==> src/rtl/regfile_write_arbiter.sv <==
`default_nettype none
// ============================================================================
// Module   : regfile_write_arbiter
// Purpose  : Round-robin arbiter that shares the register file's single write
//            port between two writeback requesters. Requester A is the ALU
//            writeback and requester B is the load/multicycle writeback.
//            Register 0 is hardwired to zero. A granted write to address 0 is
//            accepted, but it is not passed on to the register file.
// Option   : RF_CLEAR_EN - when defined, reset starts a clear sequence.
//            The sequence writes zero to registers 1..NUM_REGS-1, one per
//            cycle, and busy stays high while it runs. When the macro is not
//            defined, reset enters arbitration directly and busy is tied low.
// Ports    : clock, reset          - rising-edge clock, sync active-high reset
//            a_req/a_addr/a_data   - requester A write request
//            a_gnt                 - A accepted this cycle (combinational)
//            b_req/b_addr/b_data   - requester B write request
//            b_gnt                 - B accepted this cycle (combinational)
//            busy                  - clear sequence in progress
//            rf_we/rf_waddr/rf_wdata - registered register file write port
// Revision : 1.0 - initial release
// ============================================================================
module regfile_write_arbiter #(
  parameter int DATA_W   = 32,
  parameter int ADDR_W   = 5,
  parameter int NUM_REGS = 32
) (
  input  logic              clock,
  input  logic              reset,
  input  logic              a_req,
  input  logic [ADDR_W-1:0] a_addr,
  input  logic [DATA_W-1:0] a_data,
  output logic              a_gnt,
  input  logic              b_req,
  input  logic [ADDR_W-1:0] b_addr,
  input  logic [DATA_W-1:0] b_data,
  output logic              b_gnt,
  output logic              busy,
  output logic              rf_we,
  output logic [ADDR_W-1:0] rf_waddr,
  output logic [DATA_W-1:0] rf_wdata
);

  // Encoding of the side that won the most recent grant.
  localparam logic c_GNT_A = 1'b0;
  localparam logic c_GNT_B = 1'b1;

  logic              r_last_gnt;
  logic              w_last_gnt_d;
  logic              w_arb_en;
  logic              w_a_gnt;
  logic              w_b_gnt;
  logic              r_we;
  logic [ADDR_W-1:0] r_waddr;
  logic [DATA_W-1:0] r_wdata;
  logic              w_we_d;
  logic [ADDR_W-1:0] w_waddr_d;
  logic [DATA_W-1:0] w_wdata_d;

`ifdef RF_CLEAR_EN
  typedef enum logic [0:0] {
    ST_CLEAR = 1'b0,
    ST_ARB   = 1'b1
  } state_t;

  localparam logic [ADDR_W-1:0] c_LAST_ADDR = ADDR_W'(NUM_REGS - 1);

  state_t            r_state;
  state_t            w_state_d;
  logic [ADDR_W-1:0] r_clr_ptr;
  logic [ADDR_W-1:0] w_clr_ptr_d;

  always_ff @(posedge clock) begin
    if (reset) begin
      r_state   <= ST_CLEAR;
      r_clr_ptr <= ADDR_W'(1);
    end else begin
      r_state   <= w_state_d;
      r_clr_ptr <= w_clr_ptr_d;
    end
  end

  // The clear pointer advances each cycle. When the final address is written,
  // the FSM leaves CLEAR on that same edge. Because busy is decoded from the
  // state register, busy also falls on that edge.
  always_comb begin
    w_state_d   = r_state;
    w_clr_ptr_d = r_clr_ptr;
    if (r_state == ST_CLEAR) begin
      w_clr_ptr_d = r_clr_ptr + ADDR_W'(1);
      if (r_clr_ptr == c_LAST_ADDR) begin
        w_state_d = ST_ARB;
      end
    end
  end

  assign w_arb_en = (r_state == ST_ARB);
  assign busy     = (r_state == ST_CLEAR);
`else
  assign w_arb_en = 1'b1;
  assign busy     = 1'b0;
`endif

  // Grant decode depends only on the requests, the state and the arbitration
  // history. It never depends on the registered write port. On a tie, the
  // side that did not win last time gets the grant.
  always_comb begin
    w_a_gnt = 1'b0;
    w_b_gnt = 1'b0;
    if (w_arb_en) begin
      if (a_req && b_req) begin
        if (r_last_gnt == c_GNT_B) begin
          w_a_gnt = 1'b1;
        end else begin
          w_b_gnt = 1'b1;
        end
      end else begin
        w_a_gnt = a_req;
        w_b_gnt = b_req;
      end
    end
  end

  assign a_gnt = w_a_gnt;
  assign b_gnt = w_b_gnt;

  // Next value of the write port. When no write is issued, the address and
  // data registers keep their previous values. A grant to address 0 updates
  // the arbitration history, but it does not produce a write.
  always_comb begin
    w_we_d       = 1'b0;
    w_waddr_d    = r_waddr;
    w_wdata_d    = r_wdata;
    w_last_gnt_d = r_last_gnt;
    if (w_a_gnt) begin
      w_last_gnt_d = c_GNT_A;
      if (a_addr != '0) begin
        w_we_d    = 1'b1;
        w_waddr_d = a_addr;
        w_wdata_d = a_data;
      end
    end else if (w_b_gnt) begin
      w_last_gnt_d = c_GNT_B;
      if (b_addr != '0) begin
        w_we_d    = 1'b1;
        w_waddr_d = b_addr;
        w_wdata_d = b_data;
      end
    end
`ifdef RF_CLEAR_EN
    // No grants are issued during CLEAR, so this path never collides with
    // the grant path above.
    if (r_state == ST_CLEAR) begin
      w_we_d    = 1'b1;
      w_waddr_d = r_clr_ptr;
      w_wdata_d = '0;
    end
`endif
  end

  // Reset takes priority over any grant in the same cycle, so a write
  // granted in the reset cycle is dropped.
  always_ff @(posedge clock) begin
    if (reset) begin
      r_last_gnt <= c_GNT_B;
      r_we       <= 1'b0;
      r_waddr    <= '0;
      r_wdata    <= '0;
    end else begin
      r_last_gnt <= w_last_gnt_d;
      r_we       <= w_we_d;
      r_waddr    <= w_waddr_d;
      r_wdata    <= w_wdata_d;
    end
  end

  assign rf_we    = r_we;
  assign rf_waddr = r_waddr;
  assign rf_wdata = r_wdata;

endmodule
`default_nettype wire
==> config.mk <==
export PLATFORM = ihp-sg13g2
export DESIGN_NAME = regfile_write_arbiter
export DESIGN_NICKNAME = d
export VERILOG_FILES = /design/src/rtl/regfile_write_arbiter.sv
export SDC_FILE = /design/constraint.sdc
export NUM_CORES = 1
export LEC_CHECK = 0
export ABC_CLOCK_PERIOD_IN_PS = 1000
export BUFFER_PORTS_ARGS = -buffer_cell sg13g2_buf_2
export CAP_MARGIN = 10
export CELL_PAD_IN_SITES_DETAIL_PLACEMENT = 0
export CELL_PAD_IN_SITES_GLOBAL_PLACEMENT = 1
export CORE_ASPECT_RATIO = 0.9
export CORE_MARGIN = 18
export CORE_UTILIZATION = 33
export DETAILED_ROUTE_END_ITERATION = 10
export HOLD_SLACK_MARGIN = 0.12
export PLACE_DENSITY = 0.84
export SYNTH_ARGS = -nofsm -noshare
export SYNTH_HDL_FRONTEND = slang
export SYNTH_SLANG_ARGS = --single-unit
==> constraint.sdc <==
create_clock -name clock -period 1 [get_ports clock]
set_input_delay 0.2 -clock clock [delete_from_list [all_inputs] [get_ports clock]]
set_output_delay 0.2 -clock clock [all_outputs]
set_load 0.01 [all_outputs]
* Yosys cells after proc, flatten, opt, wreduce, memory -nomap -nowiden
Cells that the tools add are included.
Storage, ports and cells: bits in registers 39, input bits 78, output and inout bits 41, word-level logic and storage cells 29
Operators by class: equal/unequal tests 1, multiplexer cells 18, reductions and logical operators 6
Operator list (number):
- $mux W32 | 4
- $mux W5 | 4
- $mux W1 | 10
- $reduce_bool A5 Y1 | 2
- $reduce_bool A2 Y1 | 2
- $reduce_and A3 Y1 | 1
- $ne A2 B2 Y1 const B | 1
- $logic_and A1 B1 Y1 | 1

* Longest topological paths before layout
Gate-level depths: netlist of the first run.
depth in word-level cells 4, mapped depth 7

* Worst setup path before layout of the first run
OpenSTA, ideal clock, no wires.
path kind input to register, start input port b_req, end register r_wdata[10], in the netlist rf_wdata[10], setup time 122 ps, data arrival time 937 ps, required time 878 ps, path slack -59 ps, stages on the path 7, buffers on the path 3, cell sequence nor2b_1 buf_4 nor2_2 a22oi_1 buf_8 buf_8 mux2_1
Between the ends: longest elaborated chain between the ends 4, elaborated cells on any way between the ends 8
Ends and longest elaborated chain:
- from (decl) | RTL line 33 | input logic b_req,
- $logic_and A1 B1 Y1 (*) | RTL line 110 | if (a_req && b_req) begin
- $mux W1 (*) | RTL line 110
- via a_gnt | RTL line 32 | output logic a_gnt,
- $ne A2 B2 Y1 (no source line) / $reduce_bool A2 Y1 (equally long branches)
- $reduce_and A3 Y1 (no source line)
- to (signal assigned) | RTL line 172 | r_wdata <= w_wdata_d;
- to (decl) | RTL line 54 | logic [DATA_W-1:0] r_wdata;
The timed path passes the listed nets; every way through them passes the cells marked *. A chain may end at the register's enable or synchronous reset.

* Final worst setup path of the first run
start input port a_addr[1], end register r_wdata[26], in the netlist rf_wdata[26]
Between the ends: longest elaborated chain between the ends 3
Ends and longest elaborated chain:
- from (decl) | RTL line 30 | input logic [ADDR_W-1:0] a_addr,
- $reduce_bool A5 Y1 | RTL line 136 | if (a_addr != '0) begin
- $ne A2 B2 Y1 (no source line)
- $reduce_and A3 Y1 (no source line)
No other way between the ends.

==> results of run 1 <==
-- routing by layer --
layer	GRT usage	wire length [um]	vias to the layer above
Metal5	0	0	-
Metal4	0	51	0
Metal3	0.116	5190	11
Metal2	0.158	6170	1079
Metal1	-	-	1354
-- stage by stage --
stage	hold slack (ps)	setup WS, ps	TNS [ps]
6_report	259	-58.0	-1180
3_3_place_gp	363	-214	-7380
2_1_floorplan	334	-58.8	-1570
3_5_place_dp	364	-233	-7800
4_1_cts	247	-23.9	-209
5_1_grt	241	-82.8	-2010
-- worst paths after layout --
path	start	cells past startpoint	to	slack [ps]
min	a_data[28]	4	rf_wdata[28]	260
min reg2reg	r_last_gnt	2	r_last_gnt	380
max reg2reg	r_last_gnt	6	rf_wdata[26]	-30
max	a_addr[1]	7	rf_wdata[26]	-60
-- final cells by class --
| type | count | area (um2) |
|---|---|---|
| inverters | 1 | 5.44 |
| flip-flops and latches | 39 | 1910 |
| fillers | 757 | 6230 |
| clock buffers | 9 | 131 |
| repair buffers | 190 | 2020 |
| tie cells | 40 | 290 |
| clock inverters | 1 | 5.44 |
| multi-input cells | 198 | 2150 |
-- worst max-delay path: stages --
cell      delay [ps]
buf_2             70
nor4_1           240
nand2b_1         100
a22oi_1          150
buf_4            170
buf_8             90
mux2_1           150
-- logic make-up after synthesis --
family,synth area share
flip-flops,0.441
other,0.00335
AND/OR/NAND/NOR,0.181
AO/OA/AOI/OAI,0.160
multiplexers,0.151
buffers and inverters,0.0637
-- flip-flops by register name, summed over array words and instances, names as in the netlist --
name        flops
r_last_gnt      1
rf_waddr        5
rf_wdata       32
rf_we           1
-- repair_timing --
action | CTS | global route
setup endpoints to repair | 33 | 37
setup buffers | 3 | 2
gates resized for setup | 8 | 15
hold buffers | 0 | 0
pin swaps | 2 | 2
-- layout by cell type, fill, tap and decap left out, drive strengths merged --
cell type	count
a22oi	1
a21oi	37
tiehi	39
nand2	1
dfrbpq	39
inv	2
buf	199
and2	1
nand3	38
a21o	1
nand2b	4
nor2	2
o21ai	37
nor4	2
tielo	1
mux2	36
nor2b	38
-- power groups by stage --
stage	clock (mW)	sequential (mW)	combinational [mW]
global route	0.775	2.31	0.904
floorplan	0	2.34	0.376
finish	0.684	2.30	0.831
global placement	0	2.33	0.757
detailed placement	0	2.33	0.769
CTS	0.714	2.31	0.790
==> metrics, run 1 <==
outcome=finished with violations; failing checks=negative setup slack; Pwr Total=~3.8 mW; Placed Cells=464; Finished Cell Area=6520 um2; P&R area growth vs syn=50.5%; first-pass GRT wire length=17300 um; Post-Syn Area=4330 um2; unrepaired setup endpoints after global routing=true; Synth top cells by count=dfrbpq_1, nand3_1, nor2b_1; maximum vdd drop=0.0163 V; Rows=28; Clk pin slew, worst setup/hold paths=50 ps; max-slew violation count=0; setup violators final=36; vias in the first global route=~2700; most numerous cell in the Yosys netlist=dfrbpq_1; largest net degree at the start of global routing=9; Placed Area=6170 um2; H-Tree Depth=3; total CTS buffers=9; Slew @ Worst Pin=234 ps; drt pass-1 iters=4; IO Pins=about 120; Final ANT Viol Nets=0; CTS root buf=buf_4; top post-synthesis cells by area=dfrbpq_1, mux2_1, nand3_1, nor2b_1, a21oi_1; Avg Inst Size Synth=roughly 16 um2; sequential area share after synthesis=0.441; clock network power share=0.179; min-delay worst type=in2reg; Post-Syn Instances=269; maximum clock insertion buffer count=2; placer congestion estimate=0.537; Switching Share=0.191; vias per std cell=5.11; chip height=145 um; TritonCTS clock tree=built; Die X=roughly 160 um; Max-slew headroom=0.907; Critical Path End Type=flip-flop; tap cells=0; clock sink count=39; dpl hpwl=between 9000 and 10000 um; internal power=3.09 mW; Vias=about 2400; critical path launch point type=input port; DRC Markers=0; Period minus WS final=1060 ps; fraction of layout cells with a size suffix above 1=0.345; Critical Path AT=1160 ps; GRT overflow=0; nets@finish=557; Crit Path Category=in2reg; Initial Util=0.340; yosys warns=1; #FFs+latches synth=39; max frequency=0.945 GHz; Yosys top cell area share=0.441; maxcap violations=0; Net Switching=729 uW; Worst Path Max Fanout=7; core area=12800 um2; GRT Total Usage=0.0675; final period utilization=1.06; PwrDens=586 nW/um2; final critical-path setup slack=-58.0 ps; die area=22700 um2; average routed wire per standard cell=around 24 um; initial drt markers=39; clk_skew=10.1 ps; sequential power share=0.603; Clock Latency Late Sink=230 ps; Primary FF master, synth=dfrbpq_1; WL final=between 10000 and 15000 um; Logic pwr share=0.218; IO Port Bufs=117; Worst Path Required=1100 ps; Final Hold Vio Count=0; Antenna Cells=0; initial antenna violation count=0; non-filler cells, final=roughly 480; P_leak=433 nW; Yosys top cell by area=dfrbpq_1; fin util=0.511; max-fanout violation count=0; post-synth cell types=21
No activity file was read; power rests on OpenSTA's default activity.
==> run 2: changes to the inputs <==
==> constraint.sdc (replaced) <==
create_clock -name clock -period 1 [get_ports clock]
set_input_delay 0 -clock clock [delete_from_list [all_inputs] [get_ports clock]]
set_output_delay 0 -clock clock [all_outputs]
set_load 0.01 [all_outputs]
==> run 2 against run 1 <==
  * Largest power group unchanged
  * Count of clock-buffer cells in the layout unchanged
  * Critical endpoint is now rf_waddr[0]
  * Sequential cell count stayed put
  * Global-route usage rose by 1.1 points
  * Worst hold slack got worse by 6.5 ps
  * Clock power up 1%
  * Critical path depth is 1 lower
  * Final cell count rose by 14%
  * First-iteration DRC count grew to 3.3 times the previous value
  * Die area is the same
  * The run still ends with negative setup slack unresolved
  * Total power up 4.5%
  * Cell area increased by 16%
  * Utilization increased by 8.0 points
==> metrics, run 2 (synthesis results as in run 1) <==
Critical Path End Type=flip-flop; unrepaired setup endpoints after global routing=true; final critical-path setup slack=-59.3 ps; total CTS buffers=9; Worst Path Max Fanout=4; P_leak=391 nW; nets@finish=622; Most Crowded Layer GR=Metal2; non-filler cells, final=543; worst hold slack=252 ps; Worst Path Required=1110 ps; fraction of layout cells with a size suffix above 1=0.287; drt pass-1 iters=4; IO Pins=119; Worst setup startpoint=r_last_gnt; H-Tree Depth=3; failing checks=negative setup slack; outcome=finished with violations; fin util=0.591; vias in the first global route=2998; min-delay worst type=in2reg; final period utilization=1.06; maxcap violations=0; Antenna Cells=0; clk_skew=3.31 ps; routing usage on Metal2=0.197; Final Hold Vio Count=0; max FFs per register=32; Final ANT Viol Nets=0; Initial Util=0.340; critical path launch point type=flip-flop; worst reg2reg path depth=6; CTS root buf=buf_4; Setup TNS=-1170 ps; Rows=28; max-fanout violation count=0; most frequent cells in the layout=buf_2, dlygate4sd3_1, tiehi; WL final=13400 um; vias per std cell=5.21; GRT overflow=0; Crit Path Category=reg2reg; Place WS=-62.4 ps; TritonCTS clock tree=built; die area=22700 um2; FF-to-FF Start=r_last_gnt; Metal4 Use GR=0.00567; R2R Setup Slk=-60 ps; max-slew violation count=0; Finished Cell Area=roughly 7500 um2; chip height=145 um; Max-slew headroom=0.914; Vias=around 2800; placer congestion estimate=0.527; reg2reg end=rf_waddr[0]; initial drt markers=130; Slew @ Worst Pin=215 ps; crit path to=rf_waddr[0]; max frequency=between 0.9 and 1 GHz; initial antenna violation count=0; GRT Total Usage=0.0785; tap cells=0; clock sink count=39; Die X=roughly 160 um; first-pass GRT wire length=around 20000 um; Clock Latency Late Sink=~230 ps; average routed wire per standard cell=24.7 um; setup violators final=36; Critical Path AT=1170 ps; Period minus WS final=1060 ps; Placed Area=5890 um2; IO Port Bufs=about 120; Placed Cells=roughly 450; PwrDens=530 nW/um2; maximum vdd drop=0.00824 V; P&R area growth vs syn=74.1%; core area=around 13000 um2; Clk pin slew, worst setup/hold paths=roughly 40 ps; grt Metal3 use=0.119; dpl hpwl=9490 um; Pwr Total=3.99 mW; maximum clock insertion buffer count=2; largest net degree at the start of global routing=9; most common cell after layout, fill and taps aside=buf_2; DRC Markers=0
==> run 2: layout make-up <==
cell class,instances,area (um2)
clock buffers,9,131
flip-flops and latches,39,1910
multi-input cells,198,2140
inverters,1,5.44
repair buffers,255,3060
fillers,689,5210
tie cells,40,290
clock inverters,1,5.44
==> run 2: worst min path at each step <==
| stage | start | end | slack [ps] | cells past startpoint |
|---|---|---|---|---|
| global placement | rf_we | rf_we | 240 | 1 |
| global route | a_req | r_last_gnt | 240 | 6 |
| detailed placement | rf_we | rf_we | 240 | 1 |
| finish | a_req | r_last_gnt | 250 | 6 |
| floorplan | b_req | b_gnt | 80 | 1 |
| CTS | a_req | r_last_gnt | 140 | 5 |
==> run 2: repair_timing <==
| item | in CTS | in global routing |
|---|---|---|
| hold buffers | 77 | 0 |
| endpoints found under the hold margin | 38 | 0 |
| endpoints found under the setup margin | 34 | 35 |
| pin swaps | 2 | 3 |
| setup buffers | 7 | 3 |
| resized for setup | 7 | 11 |
==> run 2: worst max-delay path, cell delays in order (launching register included) <==
cell      delay, ps
dfrbpq_2        210
nand2_2          60
and2_1           90
a22oi_1         180
buf_8           150
buf_2            90
mux2_1          160
==> run 2: metal layers <==
metal / part of all wire / vias up / wire length [um]
Metal1: - / 1483 / -
Metal2: 0.55 / 1265 / 7300
Metal3: 0.41 / 82 / 5530
Metal4: 0.042 / 0 / 567
Metal5: 0 / - / 0
==> run 2: where the power goes <==
group	total, mW	switching (mW)	internal, mW
sequential	2.30	0.0409	2.26
combinational	0.993	0.369	0.624
clock	0.694	0.361	0.333
==> run 3: changes to the inputs <==
ABC_CLOCK_PERIOD_IN_PS = 900   (was 1000)
CTS_CLUSTER_SIZE = 7   (was not set)
clock period = 0.9 ns   (was 1 ns; I/O delays follow)
==> run 3 against run 2 <==
  * The flow still finishes with violations (negative setup slack)
  * Sequential share of layout area is 0.61 points lower
  * Cell area is 2.5% higher
  * Maximum frequency is 5.0% higher
  * Global-route usage hardly changed
  * Utilization is 1.5 points higher
  * Register-to-register slack worse by 50 ps
  * Critical endpoint is now rf_wdata[12]
  * Largest cell class unchanged
  * Largest power group unchanged
==> metrics, run 3 (synthesis results as in run 1) <==
clk_skew=5.01 ps; drt pass-1 iters=5; Initial Util=0.340; Vias=2849; maxcap violations=0; CP max stage cell=dfrbpq_2; R2R Setup Slk=-110 ps; final period utilization=1.12; most used cell, CP=buf_16; Max-slew headroom=0.930; clock sink count=39; initial drt markers=about 150; PwrDens=591 nW/um2; nets@finish=631; Worst Path Required=1010 ps; H-Tree Depth=3; Final ANT Viol Nets=0; first-pass GRT wire length=20200 um; placer congestion estimate=around 0.55; failing checks=negative setup slack; WL final=13400 um; maximum vdd drop=~0.0074 V; most common cell after layout, fill and taps aside=buf_2; Die X=157 um; IO Port Bufs=117; Period minus WS final=1010 ps; average routed wire per standard cell=approximately 24 um; Fillers=between 600 and 700; max frequency=slightly below 1 GHz; CTS root buf=buf_4; CP cell instances=nand2_2, and2_1, a22oi_1, buf_2, buf_16, buf_16, mux2_1; Critical Path AT=1120 ps; flip-flop and latch area=1910 um2; Rows=28; Critical Path End Type=flip-flop; GRT Total Usage=0.0789; Place WS=-171 ps; GRT overflow=0; DRC Markers=0; max-slew violation count=0; chip height=about 140 um; min-delay worst type=in2reg; outcome=finished with violations; initial antenna violation count=0; worst path bufs/invs=3; Largest stage delay, worst path=210 ps; max-fanout violation count=0; Setup TNS=-3330 ps; kind of cell adding the most delay to the critical path=buffers and inverters; sequential power share=0.561; Logic pwr share=0.249; Crit Path Category=reg2reg; dpl hpwl=9580 um; Multi-input gate area=2180 um2; most frequent cells in the layout=buf_2, dlygate4sd3_1, buf_1; Clk pin slew, worst setup/hold paths=40 ps; tap cells=0; IO Pins=119; largest net degree at the start of global routing=9; P_leak=between 300 and 400 nW; clock network power share=0.190; P&R area growth vs syn=78.4%; Slew @ Worst Pin=176 ps; setup violators final=37; Switching Share=0.194; unrepaired setup endpoints after global routing=true; core area=12800 um2; Antenna Cells=0; vias in the first global route=around 3000; Net Switching=885 uW; Clock Latency Late Sink=230 ps; Final Hold Vio Count=0; max FFs per register=32; die area=22700 um2; total CTS buffers=9; TritonCTS clock tree=built; fraction of layout cells with a size suffix above 1=0.305; final critical-path setup slack=-109 ps; Worst Path Max Fanout=8; critical path launch point type=flip-flop; maximum clock insertion buffer count=2; vias per std cell=5.11; internal power=3.68 mW
-- run 3: cell types whose count changed in the layout (fill, tap and decap cells not counted), sizes merged --
cell and delta:
dlygate4sd3 -6, buf +21
-- run 3: worst paths after layout --
path | start | end | depth (start not counted)
worst max-delay path | r_last_gnt | rf_wdata[12] | 7
worst min-delay path | a_req | r_last_gnt | 5
worst max register to register | r_last_gnt | rf_wdata[12] | 7
worst min register to register | rf_wdata[0] | rf_wdata[0] | 2
-- run 3: power by group through the flow --
stage	clock network, mW	registers, mW	logic, mW
after CTS	0.891	2.56	1.09
final	0.866	2.56	1.14
after global placement	0	2.59	0.798
after detailed placement	0	2.59	0.811
after global routing	0.968	2.57	1.23
after floorplan	0	2.61	0.435
-- run 3: what timing repair did --
action	4_1_cts	5_1_grt
endpoints found under the setup margin	38	38
hold buffers	71	0
pin swaps	13	5
setup buffers	10	5
hold endpoints to repair	37	0
cloned	0	0
resized for setup	27	14
-- run 3: worst reg2reg max path, delay by kind of cell (launching register included) --
family | cells | stage delay [ps]
flops | 1 | 210
mux | 1 | 150
buf+inv | 3 | 310
compound gates | 1 | 100
simple gates | 2 | 130
-- run 3: area by class of cell --
class | instances | area share
Sequential cell | 39 | 0.248
Tie cell | 40 | 0.0376
Clock buffer | 15 | 0.0225
Clock inverter | 1 | 0.000705
Timing Repair Buffer | 264 | 0.409
Inverter | 1 | 0.000705
Multi-Input combinational cell | 198 | 0.282
-- run 3: per-layer routing --
| metal | global-route usage | vias to the layer above | routed length, um |
|---|---|---|---|
| Metal1 | - | 1510 | - |
| Metal2 | 0.198 | 1259 | 7130 |
| Metal3 | 0.124 | 80 | 5800 |
| Metal4 | 0.000977 | 0 | 431 |
| Metal5 | 0 | - | 0 |
-- run 3: through the flow --
| step | util | cell area [um2] | std cells | hold WS [ps] | total power [mW] |
|---|---|---|---|---|---|
| 6_report | 0.606 | 7730 | 558 | 138 | 4.57 |
| 4_1_cts | 0.596 | 7600 | 554 | 122 | 4.54 |
| 5_1_grt | 0.606 | 7730 | 558 | 132 | 4.76 |
| 3_5_place_dp | 0.470 | 5990 | 458 | 242 | 3.40 |
| 3_3_place_gp | 0.470 | 5990 | 458 | 240 | 3.38 |
| 2_1_floorplan | - | 4650 | 307 | 78.5 | 3.04 |
